$ cat config.mk
export PLATFORM = ihp-sg13g2
export DESIGN_NAME = funnel_shift_pipe_flat
export DESIGN_NICKNAME = d
export VERILOG_FILES = /design/src/rtl/funnel_pkg.sv /design/src/rtl/funnel_shift_pipe_if.sv /design/src/rtl/funnel_shift_pipe_stage.sv /design/src/rtl/funnel_shift_pipe.sv /design/src/flat_wrapper.sv
export SDC_FILE = /design/constraint.sdc
export NUM_CORES = 2
export LEC_CHECK = 0
export ABC_AREA = 1
export BUFFER_PORTS_ARGS = -buffer_cell sg13g2_buf_2
export CAP_MARGIN = 30
export CORE_MARGIN = 22
export CORE_UTILIZATION = 30
export CTS_BUF_LIST = sg13g2_buf_8
export DETAILED_ROUTE_END_ITERATION = 16
export MAX_ROUTING_LAYER = Metal4
export PLACE_DENSITY_LB_ADDON = 0.2
export SKIP_LAST_GASP = 1
export SLEW_MARGIN = 20
export SYNTH_ARGS = -nofsm -noshare
export SYNTH_HDL_FRONTEND = slang
export SYNTH_SLANG_ARGS = --single-unit
$ cat constraint.sdc
create_clock -name clk -period 11.1 [get_ports clk]
set_input_delay 1.11 -clock clk [delete_from_list [all_inputs] [get_ports clk]]
set_output_delay 1.11 -clock clk [all_outputs]
set_load 0.02 [all_outputs]
$ cat src/rtl/funnel_pkg.sv
// Shared definitions for the funnel shifter pipeline: shift-mode encodings.
package funnel_pkg;

  localparam int MODE_W = 3;

  // Codes 5..7 are reserved and pass the operand through unshifted.
  typedef enum logic [MODE_W-1:0] {
    MODE_SLL = 3'd0,
    MODE_SRL = 3'd1,
    MODE_SRA = 3'd2,
    MODE_ROL = 3'd3,
    MODE_ROR = 3'd4
  } shift_mode_e;

endpackage

$ cat src/rtl/funnel_shift_pipe_if.sv
// Valid/ready operation and result bundle for funnel_shift_pipe.
// out_ovf exists only when FSHIFT_OVF_EN is defined.
interface funnel_shift_pipe_if #(
  parameter int WIDTH = 32,
  parameter int TAG_W = 4
);
  localparam int SH_W = $clog2(2 * WIDTH);

  logic               in_valid;
  logic               in_ready;
  logic [WIDTH-1:0]   in_a;
  logic [WIDTH-1:0]   in_b;
  logic [2:0]         in_mode;
  logic [SH_W-1:0]    in_shift;
  logic [TAG_W-1:0]   in_tag;
  logic               out_valid;
  logic               out_ready;
  logic [2*WIDTH-1:0] out_data;
  logic [TAG_W-1:0]   out_tag;
`ifdef FSHIFT_OVF_EN
  logic               out_ovf;
`endif

  modport master (
    output in_valid, in_a, in_b, in_mode, in_shift, in_tag, out_ready,
    input  in_ready, out_valid, out_data, out_tag
`ifdef FSHIFT_OVF_EN
    , out_ovf
`endif
  );

  modport slave (
    input  in_valid, in_a, in_b, in_mode, in_shift, in_tag, out_ready,
    output in_ready, out_valid, out_data, out_tag
`ifdef FSHIFT_OVF_EN
    , out_ovf
`endif
  );

endinterface

$ cat src/rtl/funnel_shift_pipe_stage.sv
// One pipeline stage: conditionally shifts/rotates by 2**STAGE and registers the result.
// Overflow accumulation is built only when FSHIFT_OVF_EN is defined.
module funnel_stage
  import funnel_pkg::*;
#(
  parameter int WIDTH = 32,
  parameter int TAG_W = 4,
  parameter int STAGE = 0,
  parameter int SH_W  = $clog2(2 * WIDTH)
) (
  input  logic               clk,
  input  logic               rst,
  input  logic               i_en,
  input  logic               i_valid,
  input  logic [2*WIDTH-1:0] i_data,
  input  logic [MODE_W-1:0]  i_mode,
  input  logic [SH_W-1:0]    i_shift,
  input  logic [TAG_W-1:0]   i_tag,
`ifdef FSHIFT_OVF_EN
  input  logic               i_ovf,
  output logic               o_ovf,
`endif
  output logic               o_valid,
  output logic [2*WIDTH-1:0] o_data,
  output logic [MODE_W-1:0]  o_mode,
  output logic [SH_W-1:0]    o_shift,
  output logic [TAG_W-1:0]   o_tag
);
  localparam int DW  = 2 * WIDTH;
  localparam int AMT = 1 << STAGE;

  logic [DW-1:0] w_shifted;

  // NOTE: combinational blocks use blocking '=' and assign a default first, so no latch is inferred.
  always_comb begin
    w_shifted = i_data;
    if (i_shift[STAGE]) begin
      case (i_mode)
        MODE_SLL: w_shifted = i_data << AMT;
        MODE_SRL: w_shifted = i_data >> AMT;
        MODE_SRA: w_shifted = $unsigned($signed(i_data) >>> AMT);
        MODE_ROL: w_shifted = (i_data << AMT) | (i_data >> (DW - AMT));
        MODE_ROR: w_shifted = (i_data >> AMT) | (i_data << (DW - AMT));
        default:  w_shifted = i_data;
      endcase
    end
  end

`ifdef FSHIFT_OVF_EN
  // Bits pushed out this stage: any 1 for logical shifts, any non-sign bit for SRA.
  logic w_lost;
  always_comb begin
    w_lost = 1'b0;
    if (i_shift[STAGE]) begin
      case (i_mode)
        MODE_SLL: w_lost = |i_data[DW-1 -: AMT];
        MODE_SRL: w_lost = |i_data[AMT-1:0];
        MODE_SRA: w_lost = |(i_data[AMT-1:0] ^ {AMT{i_data[DW-1]}});
        default:  w_lost = 1'b0;
      endcase
    end
  end

  always_ff @(posedge clk or posedge rst) begin
    if (rst)       o_ovf <= 1'b0;
    else if (i_en) o_ovf <= i_ovf | w_lost;
  end
`endif

  // NOTE: datapath registers are cleared with the valid bit so a reset output never shows stale data.
  always_ff @(posedge clk or posedge rst) begin
    if (rst) begin
      o_valid <= 1'b0;
      o_data  <= '0;
      o_mode  <= '0;
      o_shift <= '0;
      o_tag   <= '0;
    end else if (i_en) begin
      o_valid <= i_valid;
      o_data  <= w_shifted;
      o_mode  <= i_mode;
      o_shift <= i_shift;
      o_tag   <= i_tag;
    end
  end

endmodule

$ cat src/rtl/funnel_shift_pipe.sv
// Logarithmic funnel shifter: SH_W registered stages, whole pipe stalls on output backpressure.
// Optional overflow flag enabled by defining FSHIFT_OVF_EN.
module funnel_shift_pipe
  import funnel_pkg::*;
#(
  parameter int WIDTH = 32,
  parameter int TAG_W = 4
) (
  input logic                clk,
  input logic                rst,
  funnel_shift_pipe_if.slave bus
);
  localparam int SH_W = $clog2(2 * WIDTH);
  localparam int DW   = 2 * WIDTH;

  logic              w_en;
  logic              w_valid [SH_W+1];
  logic [DW-1:0]     w_data  [SH_W+1];
  logic [MODE_W-1:0] w_mode  [SH_W+1];
  logic [SH_W-1:0]   w_shift [SH_W+1];
  logic [TAG_W-1:0]  w_tag   [SH_W+1];
`ifdef FSHIFT_OVF_EN
  logic              w_ovf   [SH_W+1];
  assign w_ovf[0] = 1'b0;
`endif

  // A single enable for every stage: nothing moves while a result waits unconsumed.
  assign w_en = !w_valid[SH_W] || bus.out_ready;

  assign w_valid[0] = bus.in_valid;
  assign w_data[0]  = {bus.in_a, bus.in_b};
  assign w_mode[0]  = bus.in_mode;
  assign w_shift[0] = bus.in_shift;
  assign w_tag[0]   = bus.in_tag;

  for (genvar k = 0; k < SH_W; k++) begin : g_stage
    funnel_stage #(
      .WIDTH (WIDTH),
      .TAG_W (TAG_W),
      .STAGE (k),
      .SH_W  (SH_W)
    ) u_stage (
      .clk     (clk),
      .rst     (rst),
      .i_en    (w_en),
      .i_valid (w_valid[k]),
      .i_data  (w_data[k]),
      .i_mode  (w_mode[k]),
      .i_shift (w_shift[k]),
      .i_tag   (w_tag[k]),
`ifdef FSHIFT_OVF_EN
      .i_ovf   (w_ovf[k]),
      .o_ovf   (w_ovf[k+1]),
`endif
      .o_valid (w_valid[k+1]),
      .o_data  (w_data[k+1]),
      .o_mode  (w_mode[k+1]),
      .o_shift (w_shift[k+1]),
      .o_tag   (w_tag[k+1])
    );
  end

  assign bus.in_ready  = w_en;
  assign bus.out_valid = w_valid[SH_W];
  assign bus.out_data  = w_data[SH_W];
  assign bus.out_tag   = w_tag[SH_W];
`ifdef FSHIFT_OVF_EN
  assign bus.out_ovf   = w_ovf[SH_W];
`endif

endmodule

$ cat src/flat_wrapper.sv
// flat-port wrapper written by rule: the top's interface ports become plain ports
module funnel_shift_pipe_flat import funnel_pkg::*;
#(
  parameter int WIDTH = 32,
  parameter int TAG_W = 4
)
  (clk, rst, bus_in_valid, bus_in_a, bus_in_b, bus_in_mode, bus_in_shift, bus_in_tag, bus_out_ready, bus_in_ready, bus_out_valid, bus_out_data, bus_out_tag);
  funnel_shift_pipe_if #(.WIDTH(WIDTH), .TAG_W(TAG_W)) bus_i ();
  input logic clk;
  input logic rst;
  input wire logic [$bits(bus_i.in_valid)-1:0] bus_in_valid;
  input wire logic [$bits(bus_i.in_a)-1:0] bus_in_a;
  input wire logic [$bits(bus_i.in_b)-1:0] bus_in_b;
  input wire logic [$bits(bus_i.in_mode)-1:0] bus_in_mode;
  input wire logic [$bits(bus_i.in_shift)-1:0] bus_in_shift;
  input wire logic [$bits(bus_i.in_tag)-1:0] bus_in_tag;
  input wire logic [$bits(bus_i.out_ready)-1:0] bus_out_ready;
  output wire logic [$bits(bus_i.in_ready)-1:0] bus_in_ready;
  output wire logic [$bits(bus_i.out_valid)-1:0] bus_out_valid;
  output wire logic [$bits(bus_i.out_data)-1:0] bus_out_data;
  output wire logic [$bits(bus_i.out_tag)-1:0] bus_out_tag;
  assign bus_i.in_valid = bus_in_valid;
  assign bus_i.in_a = bus_in_a;
  assign bus_i.in_b = bus_in_b;
  assign bus_i.in_mode = bus_in_mode;
  assign bus_i.in_shift = bus_in_shift;
  assign bus_i.in_tag = bus_in_tag;
  assign bus_i.out_ready = bus_out_ready;
  assign bus_in_ready = bus_i.in_ready;
  assign bus_out_valid = bus_i.out_valid;
  assign bus_out_data = bus_i.out_data;
  assign bus_out_tag = bus_i.out_tag;
  funnel_shift_pipe #(.WIDTH(WIDTH), .TAG_W(TAG_W)) u_core (.clk(clk), .rst(rst), .bus(bus_i));
endmodule
==> results.tsv <==
stage	metric	value	unit
global_route	grt_usage	0.101	
global_route	metal3_usage	0.127	
status	outcome	finished, violations left	
layout	final_cell_mix	604 x nand2_1, 521 x a21oi_1, 499 x buf_1	
die	core	171000	um^2
die	rows	109	
place	gp_congestion	0.610	
clocking	cts_root_buf	buf_8	
global_route	grt_overflow	0	
yosys	synth_cell_types	26	
critical_path	r2r_cells	13	
critical_path	worstPathMaxFanout	8	
global_route	grt_use_metal4	0.00117	
timing	fin_tns_setup	0	ps
pwr	vdd_drop_max	4.89	mV
timing	slew_headroom	0.778	
layout	seqCellArea	21800	um^2
clocking	cts_max_level	4	
timing	post-route-period-util	0.304	
critical_path	cp.arrival	3570	ps
status	violations	max-fanout violations	
layout	drive_above_1_share	0.194	
timing	worst_pin_slew	556	ps
clocking	cts_setup_buffers	0	
critical_path	end_kind	asynchronous set/reset pin	
yosys	ys_seq_area_frac	0.420	
timing	fin_skew	19.6	ps
timing	whs	288	ps
layout	final_util	0.315	
layout	area_growth	3.91	%
timing	post-route-min-period	3380	ps
hold_path	min_path_type	flop to flop	
critical_path	start_kind	primary input	
yosys	syn_inst	3557	
die	io_pins	151	
timing	hold_viol	0	
timing	setup_viol	0	
routing	first_pass_iters	5	
pwr	p_leak	7.51	uW
global_route	grt_pass1_vias	26600	
clocking	clock_path_buffers	3	
yosys	yosysWarnings	1	
flow_run	drv_cap	0	
critical_path	r2r_slack	8600	ps
critical_path	crit_type	primary input to asynchronous set/reset pin	
timing	max_freq	296	MHz
routing	vias	24700	
timing	drv_fanout	1	
hold_path	hp-start	u_core.g_stage[2].u_stage.o_shift[4]	
clocking	cts_tree	built	
critical_path	cp.required	11290	ps
clocking	clk_latency	380	ps
hold_path	hold_end	u_core.g_stage[2].u_stage.o_shift[4]	
clocking	clk_pin_slew	30	ps
global_route	grt_first_pass_wirelength	181	mm
die	dieArea	211000	um^2
layout	multi_input_area	24300	um^2
yosys	ys_ff_latch	444	
routing	avgRoutedWirePerCell	30.1	um
die	taps	0	
layout	final_common_cell	nand2_1	
timing	maxSlewViolCount	0	
global_route	antenna_found_initial	0	
yosys	syn_area_per_cell	14.6	um^2
global_route	grt_max_degree	17	
place	portBuffers	150	
clocking	cts_resized	0	
critical_path	r2r_start	u_core.g_stage[5].u_stage.o_valid	
pwr	p_per_area	144	nW/um^2
timing	rsz0062_at_grt	false	
die	die_w	460	um
layout	nNetsFinal	4036	
place	hpwlAfterDp	96.9	mm
clocking	cts_sinks	444	
global_route	metal2_usage	0.168	
clocking	cts_made_buffers	74	
global_route	busiest_layer	Metal2	
die	die_h	460	um
layout	antennaDiodeCount	0	
layout	fill_cells	11700	
routing	viasPerCell	6.21	
routing	drt_iter0_drc	1117	
yosys	synth_fp_nets	3638	
die	start_util	0.303	
routing	route.detailed.drc	0	
routing	wirelength	119	mm
routing	antenna_left	0	
critical_path	r2r_end	u_core.g_stage[5].u_stage.o_data[37]	
hold_path	whs_path_depth	2	
clocking	cts-hold-fix-buffers	0	
yosys	syn_area	51800	um^2
## worst max path at each step
stage | slack, ps | from | depth (start not counted) | end
after floorplan | 2320 | rst | 1 | u_core.g_stage[0].u_stage.o_data[0]
after global placement | 7300 | rst | 12 | u_core.g_stage[5].u_stage.o_data[40]
after detailed placement | 7230 | rst | 12 | u_core.g_stage[5].u_stage.o_data[40]
after CTS | 7670 | rst | 12 | u_core.g_stage[5].u_stage.o_data[40]
after global routing | 7540 | rst | 12 | u_core.g_stage[5].u_stage.o_data[11]
final | 7720 | rst | 12 | u_core.g_stage[5].u_stage.o_data[40]
## where the power goes
| part | switching [uW] | internal (uW) |
|---|---|---|
| registers | 628 | 3210 |
| logic | 1860 | 1070 |
| clock network | 425 | 551 |
| total | 2920 | 4830 |
## critical path, stage by stage
cell and delay [ps]:
buf_2 60, inv_1 110, buf_1 240, buf_1 220
buf_1 220, buf_1 230, buf_1 260, buf_1 220
buf_1 180, buf_1 220, buf_1 240, buf_1 260
## final cells by class
type | count | share of cell area
inverter | 127 | 0.0143
timing repair buffer | 649 | 0.0926
sequential | 444 | 0.404
multi-input combinational | 2659 | 0.452
clock buffer | 83 | 0.0364
clock inverter | 6 | 0.000607
## metrics by stage
step                      std cells  total power [uW]  area [um^2]  setup WS, ps
after global routing           3968              8310        53800          7540
after floorplan                3557              6240        51800          2320
after CTS                      3968              7810        53800          7670
final                          3968              7750        53800          7720
after global placement         3879              6830        51800          7300
after detailed placement       3879              6810        51800          7230
## cells in the mapped netlist
cell type	count	area share
buf_2	83	0.015
buf_8	66	0.030
nand4_1	8	0.0017
nor2_1	394	0.055
nand2_2	329	0.069
nand3b_1	1	0.00025
dlygate4sd1_1	1	0.00028
buf_4	64	0.018
inv_2	2	0.00028
nor3_1	34	0.0060
nand2_1	604	0.085
a21oi_1	521	0.091
o21ai_1	59	0.010
inv_1	114	0.012
inv_8	2	0.00070
mux2_1	33	0.012
buf_1	90	0.013
a22oi_1	32	0.0067
a21oi_2	190	0.053
xnor2_1	2	0.00056
buf_16	23	0.020
nor2_2	3	0.00063
nand3_1	447	0.078
nor2b_1	2	0.00035
inv_4	9	0.0019
dfrbpq_1	444	0.42
## state kept, by name, indices dropped and copies added, names as in the netlist
name / count
u_core.g_stage.u_stage.o_data: 384
u_core.g_stage.u_stage.o_tag: 24
u_core.g_stage.u_stage.o_mode: 15
u_core.g_stage.u_stage.o_shift: 15
u_core.g_stage.u_stage.o_valid: 6
## metal layers
layer,routed length [um],share of wire,vias up
Metal1,-,-,13000
Metal2,58800,0.49,11300
Metal3,57300,0.48,400
Metal4,3400,0.028,0
Metal5,0,0,-
## cells by family (layout without fill, tap and decap cells)
logic type / after synthesis / count (layout) / synth area share
simple gates: 1822 / 1822 / 0.296
compound gates: 802 / 802 / 0.162
buf+inv: 454 / 865 / 0.110
flops: 444 / 444 / 0.420
mux: 33 / 33 / 0.0116
xor+xnor: 2 / 2 / 0.000560
(Power assumes the default switching activity.)
